===== config.mk =====
export PLATFORM = ihp-sg13g2
export DESIGN_NAME = keypad_scanner_mmio
export DESIGN_NICKNAME = d
export VERILOG_FILES = /design/src/rtl/keypad_scanner_mmio.sv
export SDC_FILE = /design/constraint.sdc
export NUM_CORES = 1
export LEC_CHECK = 0
export ABC_AREA = 1
export BUFFER_PORTS_ARGS = -buffer_cell sg13g2_buf_2
export CAP_MARGIN = 0
export CORE_ASPECT_RATIO = 0.8
export CORE_MARGIN = 20
export CORE_UTILIZATION = 55
export DETAILED_ROUTE_END_ITERATION = 7
export GPL_ROUTABILITY_DRIVEN = 0
export PLACE_DENSITY = 0.79
export SLEW_MARGIN = 15
export SYNTH_ARGS = -nofsm -noshare
export SYNTH_HDL_FRONTEND = slang
export SYNTH_SLANG_ARGS = --single-unit
export TNS_END_PERCENT = 50

===== constraint.sdc =====
create_clock -name clk -period 2 [get_ports clk]
set_input_delay 0.3 -clock clk [delete_from_list [all_inputs] [get_ports clk]]
set_output_delay 0.3 -clock clk [all_outputs]
set_load 0.05 [all_outputs]

===== src/rtl/keypad_scanner_mmio.sv =====
// Memory-mapped 4x4 keypad scanner: column sweep, debounced press map and
// a STATUS/DATA/CTRL register window on the CPU data bus.
module keypad_scanner_mmio #(
  parameter logic [31:0] BASE_ADDR = 32'hFFFF_0010,
  parameter int          SCAN_DIV  = 50000,
  parameter int          DEBOUNCE  = 4
) (
  input  logic        clk,
  input  logic        rst_n,
  input  logic [31:0] address,
  input  logic [31:0] data_in,
  input  logic        wen,
  output logic [31:0] data_out,
  output logic        hit,
  output logic [3:0]  cols,
  input  logic [3:0]  rows
);

  localparam int DIVW = (SCAN_DIV > 2) ? $clog2(SCAN_DIV) : 1;
  localparam int CNTW = $clog2(DEBOUNCE + 1);
  localparam logic [DIVW-1:0] DIV_LAST = DIVW'(SCAN_DIV - 2);
  localparam logic [CNTW-1:0] CNT_MAX  = CNTW'(DEBOUNCE);

  typedef enum logic [1:0] {
    S_OFF    = 2'd0,
    S_DRIVE  = 2'd1,
    S_SAMPLE = 2'd2,
    S_EVAL   = 2'd3
  } state_t;

  state_t            r_state;
  logic [3:0]        r_cols;
  logic [1:0]        r_col;
  logic [DIVW-1:0]   r_div;
  logic [CNTW-1:0]   r_cnt;
  logic [15:0]       r_map;
  logic [15:0]       r_prev;
  logic [15:0]       r_stable;
  logic [3:0]        r_rows_s1;
  logic [3:0]        r_rows_s2;
  logic              r_en;
  logic              r_valid;
  logic              r_ovf;
  logic [3:0]        r_data;

  logic              w_sel_status;
  logic              w_sel_data;
  logic              w_sel_ctrl;
  logic              w_w1c;
  logic              w_ctrl_wr;
  logic              w_en_nxt;
  logic [CNTW-1:0]   w_cnt_nxt;
  logic              w_accept;
  logic [15:0]       w_new;
  logic              w_event;
  logic [3:0]        w_code;
  logic              w_unused;

  // Index of the lowest set bit; callers guarantee a nonzero map.
  function automatic logic [3:0] f_lowest(input logic [15:0] m);
    logic [3:0] idx;
    idx = 4'd0;
    for (int i = 15; i >= 0; i--) begin
      if (m[i]) idx = 4'(i);
    end
    return idx;
  endfunction

  assign w_sel_status = (address == BASE_ADDR);
  assign w_sel_data   = (address == BASE_ADDR + 32'd4);
  assign w_sel_ctrl   = (address == BASE_ADDR + 32'd8);
  assign hit          = w_sel_status | w_sel_data | w_sel_ctrl;
  assign w_w1c        = wen & w_sel_status & data_in[0];
  assign w_ctrl_wr    = wen & w_sel_ctrl;
  assign w_en_nxt     = w_ctrl_wr ? data_in[0] : r_en;
  assign cols         = r_cols;
  assign w_unused     = &{1'b0, data_in[31:1]};

  // Read mux for the register window.
  always_comb begin
    data_out = 32'd0;
    if (w_sel_status) begin
      data_out = {30'd0, r_ovf, r_valid};
    end else if (w_sel_data) begin
      data_out = {28'd0, r_data};
    end else if (w_sel_ctrl) begin
      data_out = {31'd0, r_en};
    end else begin
      data_out = 32'd0;
    end
  end

  // Debounce bookkeeping evaluated at the end of each sweep.
  always_comb begin
    w_cnt_nxt = CNTW'(1);
    if (r_map == r_prev) begin
      if (r_cnt == CNT_MAX) begin
        w_cnt_nxt = r_cnt;
      end else begin
        w_cnt_nxt = r_cnt + CNTW'(1);
      end
    end else begin
      w_cnt_nxt = CNTW'(1);
    end
  end

  assign w_accept = (w_cnt_nxt == CNT_MAX);
  assign w_new    = r_map & ~r_stable;
  assign w_event  = (r_state == S_EVAL) & w_en_nxt & w_accept & (|w_new);
  assign w_code   = f_lowest(w_new);

  // Two-flop synchronizer for the asynchronous row inputs.
  always_ff @(posedge clk or negedge rst_n) begin
    if (!rst_n) begin
      r_rows_s1 <= 4'b1111;
      r_rows_s2 <= 4'b1111;
    end else begin
      r_rows_s1 <= rows;
      r_rows_s2 <= r_rows_s1;
    end
  end

  // Column scan FSM; disabling mid-sample drops that sample with the sweep state.
  always_ff @(posedge clk or negedge rst_n) begin
    if (!rst_n) begin
      r_state  <= S_OFF;
      r_cols   <= 4'b1111;
      r_col    <= 2'd0;
      r_div    <= '0;
      r_cnt    <= '0;
      r_map    <= 16'd0;
      r_prev   <= 16'd0;
      r_stable <= 16'd0;
    end else if (!w_en_nxt) begin
      r_state <= S_OFF;
      r_cols  <= 4'b1111;
      r_col   <= 2'd0;
      r_div   <= '0;
      r_cnt   <= '0;
      r_map   <= 16'd0;
      r_prev  <= 16'd0;
    end else begin
      case (r_state)
        S_OFF: begin
          if (r_en) begin
            r_state <= S_DRIVE;
            r_col   <= 2'd0;
            r_div   <= '0;
            r_cols  <= 4'b1110;
          end else begin
            r_state <= S_OFF;
          end
        end
        S_DRIVE: begin
          if (r_div == DIV_LAST) begin
            r_state <= S_SAMPLE;
          end else begin
            r_div <= r_div + DIVW'(1);
          end
        end
        S_SAMPLE: begin
          r_map[{r_col, 2'b00} +: 4] <= ~r_rows_s2;
          if (r_col == 2'd3) begin
            r_state <= S_EVAL;
          end else begin
            r_state <= S_DRIVE;
            r_col   <= r_col + 2'd1;
            r_div   <= '0;
            r_cols  <= ~(4'b0001 << (r_col + 2'd1));
          end
        end
        S_EVAL: begin
          r_cnt  <= w_cnt_nxt;
          r_prev <= r_map;
          if (w_accept) begin
            r_stable <= r_map;
          end else begin
            r_stable <= r_stable;
          end
          r_state <= S_DRIVE;
          r_col   <= 2'd0;
          r_div   <= '0;
          r_cols  <= 4'b1110;
        end
        default: begin
          r_state <= S_OFF;
          r_cols  <= 4'b1111;
        end
      endcase
    end
  end

  // CPU-visible registers; a press event takes priority over a same-edge clear.
  always_ff @(posedge clk or negedge rst_n) begin
    if (!rst_n) begin
      r_en    <= 1'b0;
      r_valid <= 1'b0;
      r_ovf   <= 1'b0;
      r_data  <= 4'd0;
    end else begin
      r_en <= w_en_nxt;
      if (w_event && w_w1c) begin
        r_data  <= w_code;
        r_valid <= 1'b1;
        r_ovf   <= r_valid;
      end else if (w_event) begin
        if (!r_valid) begin
          r_data  <= w_code;
          r_valid <= 1'b1;
        end else begin
          r_ovf <= 1'b1;
        end
      end else if (w_w1c) begin
        r_valid <= 1'b0;
        r_ovf   <= 1'b0;
      end else begin
        r_valid <= r_valid;
      end
    end
  end

endmodule

==> metrics.md, run 1 <==
| Metric | Value |
|---|---|
| Synth Instances | 571 |
| Delay-heaviest family, CP | simple AND/OR/NAND/NOR gates |
| Chip height | 151 um |
| Slowest cell delay on critical path | 0.25 ns |
| Post-Route WL | 15100 um |
| Failing checks | max-fanout violations |
| Clk sinks | 90 |
| Number of synthesized register bits | 90 |
| Most area-hungry cell type in the Yosys netlist | dfrbpq_1 |
| CTS buffer count | 17 |
| Count leader, synth | nand2_1 |
| Busiest layer in global routing | Metal2 |
| Syn Area/Cell | 14.7 sq um |
| Hold WC Path Type | input port to register |
| Total number of yosys warnings | 1 |
| Ranking of synthesized cells by area | dfrbpq_1 52%, nand2_1 11%, o21ai_1 6.9%, inv_1 4.7%, buf_1 2.9% |
| Crit path launch type | register |
| CTS Hold Bufs | 0 |
| Outcome | complete, but fails checks |
| Congestion Overflow GR | 0 |
| Post-CTS Resized | 0 |
| Achievable Freq | 572 MHz |
| P per Cell Area | 381 mW/mm^2 |
| First DRT Iteration DRCs | 115 |
| Post-DR wirelength/cell | 22.6 um |
| Max Slew Vio Count | 0 |
| Well Taps | 0 |
| Detailed-route DRC error count | 0 |
| Complex-gate fraction of the synthesized area | 11.0% |
| Register area | 0.00441 sq mm |
| Crit-path cells | nand2_2 -> nor2_2 -> nand2_2 -> nor2_2 -> nand3_1 -> nor2_2 -> nand2_2 -> nor2_2 -> nand3_1 -> nor3_2 -> nand2_2 -> nor2b_1 -> nor2_2 |
| Number of buffers and inverters on the critical path | 0 |
| Critical path arrival | 1.96 ns |
| Area share of and/or/nand/nor cells after synthesis | 24.7% |
| Critical Path Fanout Max | 5 |
| Maximum VDD drop | 0.00388 V |
| CTS H-Tree Depth | 4 |
| Setup TNS | 0 ns |
| # setup viols final | 0 |
| Share of the synthesized area in the top cell type | 52.4% |
| First-pass GRT wire length | 24100 um |
| Vias in the first global route | 3932 |
| DR pass1 iterations | 4 |
| Most used DFF post-synth | dfrbpq_1 |
| Worst slew pin tran | 0.314 ns |
| Site Rows | 28 |
| Final Cycle Share | 87.5% |
| DIE AREA | 0.0269 sq mm |
| Largest family of logic cells by synthesized area | simple AND/OR/NAND/NOR gates |
| MaxCap Viol Count | 0 |
| Global Route Usage Sum | 7.85% |
| Clock skew | 0.00483 ns |
| CORE AREA | 0.0146 sq mm |
| Crit path required time | 2.21 ns |
| Reg clk slew, reported paths | 0.03 ns |
| Share of cells above drive strength 1 | 12.5% |
| Pin count of the biggest net entering global routing | 17 |
| CP Capture Type | register |
| Synth cell count leaders | 122 x nand2_1, 90 x dfrbpq_1, 72 x inv_1 |
| Max transition margin | 87.5% |
| Crit path kind | register to register |
| Initial antenna violation count | 0 |
| Unrepaired setup endpoints after global routing | no |
| Metal4 usage | 0% |
| Ant. Diodes | 0 |
| Pwr Total | 3.59 mW |
| Final net count | 732 |
| Max-fanout violation count | 1 |
| Vias per inst | 5.74 |
| Tmin final | 1.75 ns |
| Sequential area share after synthesis | 52.4% |
| Most numerous cell on the critical path | nor2_2 |
| Area growth from synthesis to layout | 12.1% |
| I/O Pins | 108 |
| IO buf count | 48 |
| Slowest CP cell | dfrbpq_1 |
| Post-route ant nets | 0 |
| Metal3 Use GR | 12.7% |
| CTS tree | built |
| HPWL after detailed placement | 12200 um |
| Clk Latency, worst-skew pair | 0.33 ns |
| Width of the die | 178 um |
| Mapped cell area | 0.00841 sq mm |
| Setup Buffers After CTS | 0 |
| Clock tree buffer depth | 2 |
| XOR/XNOR Fraction of Synth Area | 3.45% |
| Multi-input logic area | 0.00330 sq mm |
| Vias | 3814 |
| GR Layer Usage Metal2 | 19.5% |
| Initial Util | 57.7% |
| Static Leakage | 366 nW |
| Post-synthesis mux area share | 0% |
| Fill count | 739 |
| Final hold violation count | 0 |
| CTS Root Cell | buf_4 |
| Synth cell types | 27 |
cell usage in the layout, fill, tap and decap left out, drive strengths merged:
cell,instances
a22oi,6
nand4,6
nand2b,19
a21o,15
o21ai,64
nor3,22
xor2,10
dfrbpq,90
nor4,6
nand2,129
nand3,17
a21oi,10
or2,1
nand3b,4
and2,6
buf,101
xnor2,10
nor2,38
nor2b,4
tielo,28
inv,79
metal layers:
layer / up-vias / share of wire [%] / routed length [um]
Metal3: 98 / 43 / 6490
Metal1: 2034 / - / -
Metal5: - / 0.073 / 11
Metal2: 1680 / 53 / 7990
Metal4: 2 / 3.7 / 560
registers in the layout, indices dropped and copies added (netlist names):
signal,cells
r_stable,16
r_state,2
r_cnt,3
cols,4
r_map,16
r_data,4
r_col,2
r_div,16
r_en,1
r_prev,16
r_ovf,1
r_rows_s1,4
r_rows_s2,4
r_valid,1
worst reg2reg max path: stages, from the launching register on:
cell      delay, ns
dfrbpq_1       0.25
nand2_2        0.09
nor2_2         0.08
nand2_2        0.07
nor2_2         0.10
nand3_1        0.15
nor2_2         0.14
nand2_2        0.11
nor2_2         0.08
nand3_1        0.16
nor3_2         0.15
nand2_2        0.09
nor2b_1        0.10
nor2_2         0.05
power by group:
| part | switching [mW] | internal (mW) | total [mW] |
|---|---|---|---|
| Clock | 0.434 | 0.611 | 1.05 |
| Sequential | 0.000994 | 2.43 | 2.43 |
| Combinational | 0.0913 | 0.0276 | 0.119 |
layout make-up:
type | instances | share of cell area, %
sequential | 90 | 46.7
multi-input combinational | 367 | 34.9
timing repair buffer | 84 | 7.42
inverter | 73 | 4.23
clock buffer | 17 | 4.15
tie | 28 | 2.15
clock inverter | 6 | 0.346
path summary, 6_finish.rpt:
check / to / cells after the start / slack [ns] / from
min: r_rows_s1[2]$_DFF_PN1_ / 2 / 0.08 / rows[2]
min in group asynchronous: r_map[4]$_DFFE_PN0P_ / 1 / 0.22 / rst_n
min reg2reg: r_rows_s2[2]$_DFF_PN1_ / 0 / 0.19 / r_rows_s1[2]$_DFF_PN1_
max reg2reg: r_div[15]$_DFFE_PN0P_ / 13 / 0.25 / r_div[0]$_DFFE_PN0P_
max in group asynchronous: r_prev[3]$_DFFE_PN0P_ / 4 / 1.19 / rst_n
max: r_div[15]$_DFFE_PN0P_ / 13 / 0.25 / r_div[0]$_DFFE_PN0P_
kinds of logic after synthesis:
logic type / after synthesis
compound gates: 95
flops: 90
buf+inv: 113
xor+xnor: 20
other cells: 1
simple gates: 252
stage by stage:
step | area [sq um] | cells | worst slack (ns) | hold WS [ns] | utilization (%)
2_1_floorplan | 8610 | 598 | 0.405 | 0.184 | -
3_3_place_gp | 9010 | 642 | 0.128 | 0.184 | 61.8
3_5_place_dp | 9010 | 642 | 0.0864 | 0.184 | 61.8
4_1_cts | 9430 | 665 | 0.275 | 0.0555 | 64.7
5_1_grt | 9430 | 665 | 0.0718 | 0.0434 | 64.7
6_report | 9430 | 665 | 0.251 | 0.0760 | 64.7
(Power assumes the default switching activity.)
==> run 2, diff against run 1 <==
--- a/config.mk
+++ b/config.mk
@@ -7,13 +7,14 @@
 export LEC_CHECK = 0
 export ABC_AREA = 1
 export BUFFER_PORTS_ARGS = -buffer_cell sg13g2_buf_2
-export CAP_MARGIN = 0
+export CAP_MARGIN = 15
 export CORE_ASPECT_RATIO = 0.8
 export CORE_MARGIN = 20
 export CORE_UTILIZATION = 55
 export DETAILED_ROUTE_END_ITERATION = 7
 export GPL_ROUTABILITY_DRIVEN = 0
 export PLACE_DENSITY = 0.79
+export RECOVER_POWER = 50
 export SLEW_MARGIN = 15
 export SYNTH_ARGS = -nofsm -noshare
 export SYNTH_HDL_FRONTEND = slang
==> constraint.sdc (replaced) <==
create_clock -name clk -period 1.9 [get_ports clk]
set_input_delay 0.285 -clock clk [delete_from_list [all_inputs] [get_ports clk]]
set_output_delay 0.285 -clock clk [all_outputs]
set_load 0.05 [all_outputs]
==> metrics.md, run 2 (same netlist as run 1, synthesis figures left out) <==
| Metric | Value |
|---|---|
| CTS Hold Bufs | 0 (unchanged) |
| Most frequent cells in the layout | 122 x nand2_1, 90 x dfrbpq_1, 78 x inv_1 |
| IO buf count | 48 (unchanged) |
| CTS buffer count | 17 (unchanged) |
| Unrepaired setup endpoints after global routing | no |
| Clk Latency, worst-skew pair | 0.34 ns (about the same) |
| Metal3 WL post-DR | 6600 um (+1.6%) |
| I/O Pins | 108 (unchanged) |
| Clock skew | 0.00502 ns (+0.000191 ns) |
| Delay-heaviest family, CP | simple AND/OR/NAND/NOR gates |
| Post-DR wirelength/cell | 22.8 um (+0.57%) |
| Ant. Diodes | 0 (unchanged) |
| Critical path arrival | 1.93 ns (-0.03 ns) |
| Initial Util | 57.7% (unchanged) |
| Max-fanout violation count | 1 (unchanged) |
| Clock tree buffer depth | 2 (unchanged) |
| Number of buffers and inverters on the critical path | 0 (unchanged) |
| Clk sinks | 90 (unchanged) |
| Crit-path cells | nand2_2 -> nor2_2 -> nand2_2 -> nor2_2 -> nand3_1 -> nor2_2 -> nand2_2 -> nor2_2 -> nand3_1 -> nand2b_1 -> nand2_1 -> nand3b_1 -> o21ai_1 |
| Worst slew pin tran | 0.244 ns (-0.0705 ns) |
| CORE AREA | 0.0146 sq mm (unchanged) |
| Reg clk slew, reported paths | 0.04 ns (about the same) |
| First-pass GRT wire length | 24300 um (+0.87%) |
| Congestion Overflow GR | 0 (unchanged) |
| Vias in the first global route | 3911 (-0.53%) |
| Critical Path Fanout Max | 5 (unchanged) |
| Well Taps | 0 (unchanged) |
| Pin count of the biggest net entering global routing | 17 (unchanged) |
| Crit path launch type | register |
| Post-Route WL | 15100 um (+0.42%) |
| Final net count | 731 (-0.14%) |
| Crit path required time | 2.10 ns (-0.11 ns) |
| MaxCap Viol Count | 0 (unchanged) |
| DRT Metal2 WL | 8210 um (+2.8%) |
| Hold WC Path Type | input port to register |
| Initial antenna violation count | 0 (unchanged) |
| Vias | 3818 (+0.10%) |
| Max transition margin | 90.3% (+2.8 points) |
| Hold EP | r_rows_s1[0]$_DFF_PN1_ |
| Chip height | 151 um (unchanged) |
| Tmin final | 1.73 ns (-0.0225 ns) |
| Pwr Total | 3.79 mW (+5.5%) |
| Site Rows | 28 (unchanged) |
| CTS Root Cell | buf_4 |
| Global Route Usage Sum | 7.94% (+0.090 points) |
| HPWL after detailed placement | 12300 um (+0.15%) |
| Multi-input logic area | 0.00330 sq mm (unchanged) |
| DR pass1 iterations | 4 (unchanged) |
| Setup TNS | 0 ns (unchanged) |
| Most common cell after layout, fill and taps aside | nand2_1 |
| Reg2reg end | r_div[14]$_DFFE_PN0P_ |
| Share of cells above drive strength 1 | 12.7% (+0.17 points) |
| Vias per inst | 5.75 (+0.26%) |
| CP Capture Type | register |
| DIE AREA | 0.0269 sq mm (unchanged) |
| # setup viols final | 0 (unchanged) |
| CTS H-Tree Depth | 4 (unchanged) |
| Routed Metal4 length | 308 um (-45%) |
| R2r setup slk | 0.17 ns (-0.08 ns) |
| Crit path kind | register to register |
| Register area | 0.00441 sq mm (unchanged) |
| Width of the die | 178 um (unchanged) |
| Hold Path Cell Cnt | 2 (unchanged) |
| Slowest CP cell | dfrbpq_1 |
| CTS tree | built |
| Detailed-route DRC error count | 0 (unchanged) |
| Achievable Freq | 579 MHz (+1.3%) |
| Post-CTS Resized | 0 (unchanged) |
| Most numerous cell on the critical path | nor2_2 |
| Maximum VDD drop | 0.00572 V (+47%) |
| Setup Buffers After CTS | 0 (unchanged) |
| First DRT Iteration DRCs | 158 (+37%) |
| P per Cell Area | 401 mW/mm^2 (+5.4%) |
| Slowest cell delay on critical path | 0.24 ns (about the same) |
| Failing checks | max-fanout violations |
| Area growth from synthesis to layout | 12.3% |
| R2R Path Start | r_div[0]$_DFFE_PN0P_ |
| Static Leakage | 365 nW (-0.30%) |
| Highest metal used | Metal4 |
| Final Cycle Share | 90.9% (+3.4 points) |
| R2R cell count | 13 (unchanged) |
| Max Slew Vio Count | 0 (unchanged) |
| Hold Crit Start | rows[0] |
| Fill count | 742 (+0.41%) |
| Post-route ant nets | 0 (unchanged) |
| Outcome | complete, but fails checks |
| Final hold violation count | 0 (unchanged) |
[run 2: cell count changes in the layout (fill, tap and decap cells not counted)]
cell / before / now
buf_1: 34 / 32
buf_2: 50 / 49
buf_4: 1 / 2
buf_8: 16 / 17
[run 2: area by class of cell]
type                    count  area share (%)
clock buffers              17            4.15
repair buffers             83            7.57
tie cells                  28            2.15
multi-input cells         367            34.9
inverters                  73            4.23
flip-flops and latches     90            46.7
clock inverters             6           0.346
[run 2: through the flow]
stage,utilization [%],instances,instance area (sq um),hold slack (ns),worst slack (ns)
4_1_cts,64.8,664,9450,0.0404,0.176
2_1_floorplan,-,598,8610,0.184,0.335
3_3_place_gp,61.9,641,9030,0.184,0.123
5_1_grt,64.8,664,9450,0.0188,0.0191
3_5_place_dp,61.9,641,9030,0.186,0.0574
6_report,64.8,664,9450,0.0525,0.173
[run 2: how the worst max path moves through the flow]
stage | to | from | slack (ns) | cells past startpoint
floorplan | data_out[1] | address[6] | 0.34 | 6
global placement | r_stable[7]$_DFFE_PN0P_ | address[10] | 0.12 | 15
detailed placement | r_data[1]$_DFFE_PN0P_ | address[6] | 0.06 | 13
CTS | r_div[14]$_DFFE_PN0P_ | r_div[0]$_DFFE_PN0P_ | 0.18 | 13
global route | r_div[14]$_DFFE_PN0P_ | r_div[0]$_DFFE_PN0P_ | 0.02 | 13
finish | r_div[14]$_DFFE_PN0P_ | r_div[0]$_DFFE_PN0P_ | 0.17 | 13
[run 2: report_power, final]
part | total (mW) | internal (mW) | switching [mW]
clock | 1.11 | 0.644 | 0.467
sequential | 2.56 | 2.55 | 0.000887
combinational | 0.124 | 0.0279 | 0.0961
total | 3.79 | 3.23 | 0.564
[run 2: layer usage]
metal   GRT usage, %  up-vias
Metal5             0        -
Metal4             0        0
Metal3          12.8       81
Metal2          19.9     1712
Metal1             -     2025
==> run 3, diff against run 2 <==
--- a/config.mk
+++ b/config.mk
@@ -15,7 +15,6 @@
 export GPL_ROUTABILITY_DRIVEN = 0
 export PLACE_DENSITY = 0.79
 export RECOVER_POWER = 50
-export SLEW_MARGIN = 15
 export SYNTH_ARGS = -nofsm -noshare
 export SYNTH_HDL_FRONTEND = slang
 export SYNTH_SLANG_ARGS = --single-unit
==> constraint.sdc (replaced) <==
create_clock -name clk -period 1.9 [get_ports clk]
set_input_delay 0.095 -clock clk [delete_from_list [all_inputs] [get_ports clk]]
set_output_delay 0.095 -clock clk [all_outputs]
set_load 0.05 [all_outputs]
==> metrics.md, run 3 (same netlist as run 1, synthesis figures left out) <==
| Metric | Value |
|---|---|
| Outcome | complete, but fails checks |
| Failing checks | max-fanout violations |
| Achievable Freq | 564 MHz (-2.6%) |
| Max-fanout violation count | 1 (unchanged) |
| Most common cell after layout, fill and taps aside | nand2_1 |
| Global Route Usage Sum | 7.62% (-0.32 points) |
| I/O Pins | 108 (unchanged) |
| Pwr Total | 3.79 mW (about the same) |
| Congestion Overflow GR | 0 (unchanged) |
| CP Capture Type | register |
| Slowest cell delay on critical path | 0.25 ns (about the same) |
| Clk Latency, worst-skew pair | 0.34 ns (about the same) |
| Post-route ant nets | 0 (unchanged) |
| Ant. Diodes | 0 (unchanged) |
| Post-DR wirelength/cell | 22.1 um (-2.8%) |
| DRT Metal2 WL | 7900 um (-3.8%) |
| Final Cycle Share | 93.3% (+2.4 points) |
| # setup viols final | 0 (unchanged) |
| Critical path arrival | 1.97 ns (+0.04 ns) |
| Detailed-route DRC error count | 0 (unchanged) |
| CTS Root Cell | buf_4 |
| P per Cell Area | 400 mW/mm^2 (-0.27%) |
| MaxCap Viol Count | 0 (unchanged) |
| Crit path required time | 2.09 ns (about the same) |
| CTS H-Tree Depth | 4 (unchanged) |
| Initial Util | 57.7% (unchanged) |
| Area growth from synthesis to layout | 12.6% |
| HPWL after detailed placement | 11800 um (-4.0%) |
| First DRT Iteration DRCs | 199 (+26%) |
| Clk sinks | 90 (unchanged) |
| Setup WS pre-CTS | 0.155 ns (+0.0976 ns) |
| Pin count of the biggest net entering global routing | 17 (unchanged) |
| Delay-heaviest family, CP | simple AND/OR/NAND/NOR gates |
| Maximum VDD drop | 0.00428 V (-25%) |
| Clock skew | 0.0125 ns (+0.00752 ns) |
| Fin Hold WS | 0.0402 ns (-0.0123 ns) |
| Post-route non-filler standard cell count | 666 (+0.30%) |
| Vias per inst | 5.68 (-1.2%) |
| DP Cell Count | 636 (-0.78%) |
| Slowest CP cell | dfrbpq_1 |
| Fill count | 727 (-2.0%) |
| Width of the die | 178 um (unchanged) |
| Static Leakage | 369 nW (+0.94%) |
| Max transition margin | 87.2% (-3.1 points) |
| First-pass GRT wire length | 23400 um (-3.8%) |
| Hold WC Path Type | input port to register |
| Final hold violation count | 0 (unchanged) |
| Share of cells above drive strength 1 | 12.2% (-0.49 points) |
| Reg clk slew, reported paths | 0.04 ns (about the same) |
| Routed Metal4 length | 405 um (+31%) |
| Crit-path cells | nand2_2 -> nor2_2 -> nand2_2 -> nor2_2 -> nand3_1 -> nor2_2 -> nand2_2 -> nor2_2 -> nand3_1 -> buf_1 -> buf_1 -> a21oi_1 -> nand2_1 -> o21ai_1 |
| Worst slew pin tran | 0.321 ns (+0.0769 ns) |
| Final net count | 733 (+0.27%) |
| IO buf count | 48 (unchanged) |
| Post-Route WL | 14700 um (-2.5%) |
| Post-CTS Resized | 0 (unchanged) |
| Clock tree buffer depth | 2 (unchanged) |
| Critical Path Fanout Max | 5 (unchanged) |
| Crit path launch type | register |
| CTS buffer count | 17 (unchanged) |
| Well Taps | 0 (unchanged) |
| Metal3 WL post-DR | 6430 um (-2.5%) |
| Max Slew Vio Count | 0 (unchanged) |
| Number of buffers and inverters on the critical path | 2 (+2) |
| Chip height | 151 um (unchanged) |
| Vias in the first global route | 3869 (-1.1%) |
| Most numerous cell on the critical path | nor2_2 |
| Crit path kind | register to register |
| PnR worst setup slack | 0.127 ns (-0.0464 ns) |
| Vias | 3783 (-0.92%) |
| CTS tree | built |
| DR pass1 iterations | 4 (unchanged) |
| CORE AREA | 0.0146 sq mm (unchanged) |
| Site Rows | 28 (unchanged) |
| Tmin final | 1.77 ns (+0.0464 ns) |
| Most frequent cells in the layout | 122 x nand2_1, 90 x dfrbpq_1, 78 x inv_1 |
| Initial antenna violation count | 0 (unchanged) |
| DIE AREA | 0.0269 sq mm (unchanged) |
==> run 3: changes by cell type in the layout (fill, tap and decap cells not counted) <==
cell / previous run / this run
dlygate4sd3_1: 0 / 4
buf_2: 49 / 48
buf_4: 2 / 1
buf_1: 32 / 33
buf_8: 17 / 16
==> run 3: what timing repair did <==
| action | CTS | global route |
|---|---|---|
| setup buffers | 0 | 3 |
| hold endpoints to repair | 4 | 0 |
| hold buffers | 4 | 0 |
| setup endpoints to repair | 0 | 2 |
==> run 3: worst min-delay path, cell delays in order <==
cell and delay (ns):
buf_2 0.06, nand2_1 0.05, o21ai_1 0.07, o21ai_1 0.04
==> run 3: per-stage QoR <==
| step | instance area [sq um] | utilization (%) | setup TNS [ns] |
|---|---|---|---|
| finish | 9470 | 65.0 | 0 |
| global placement | 8960 | 61.5 | 0 |
| floorplan | 8610 | - | 0 |
| global route | 9470 | 65.0 | -0.0455 |
| detailed placement | 8960 | 61.5 | 0 |
| CTS | 9450 | 64.8 | 0 |
==> run 3: where the power goes <==
group | total, mW | internal, mW | switching [mW]
Sequential | 2.56 | 2.55 | 0.000866
Clock | 1.11 | 0.644 | 0.463
Combinational | 0.128 | 0.0323 | 0.0961
==> run 3: cell type report <==
type | instances | area (sq um) | share of cell area [%]
inverters | 73 | 399 | 4.21
flip-flops and latches | 90 | 4410 | 46.5
clock buffers | 17 | 392 | 4.14
tie cells | 28 | 203 | 2.15
repair buffers | 85 | 740 | 7.81
multi-input cells | 367 | 3300 | 34.8
clock inverters | 6 | 32.7 | 0.345
==> run 3: metal layers <==
| layer | up-vias | part of all wire (%) | GRT usage [%] |
|---|---|---|---|
| Metal1 | 2026 | - | - |
| Metal2 | 1683 | 54 | 18.9 |
| Metal3 | 74 | 44 | 12.4 |
| Metal4 | 0 | 2.7 | 0 |
| Metal5 | - | 0 | 0 |
==> run 3: path summary, 6_finish.rpt <==
kind,end,from,cells past startpoint,slack (ns)
min in group asynchronous,r_map[11]$_DFFE_PN0P_,rst_n,2,0.20
hold / removal,r_ovf$_DFFE_PN0P_,data_in[0],4,0.04
setup / recovery,r_div[13]$_DFFE_PN0P_,r_div[0]$_DFFE_PN0P_,14,0.13
hold reg to reg,r_rows_s2[1]$_DFF_PN1_,r_rows_s1[1]$_DFF_PN1_,0,0.19
setup reg to reg,r_div[13]$_DFFE_PN0P_,r_div[0]$_DFFE_PN0P_,14,0.13
max in group asynchronous,r_prev[13]$_DFFE_PN0P_,rst_n,4,1.15
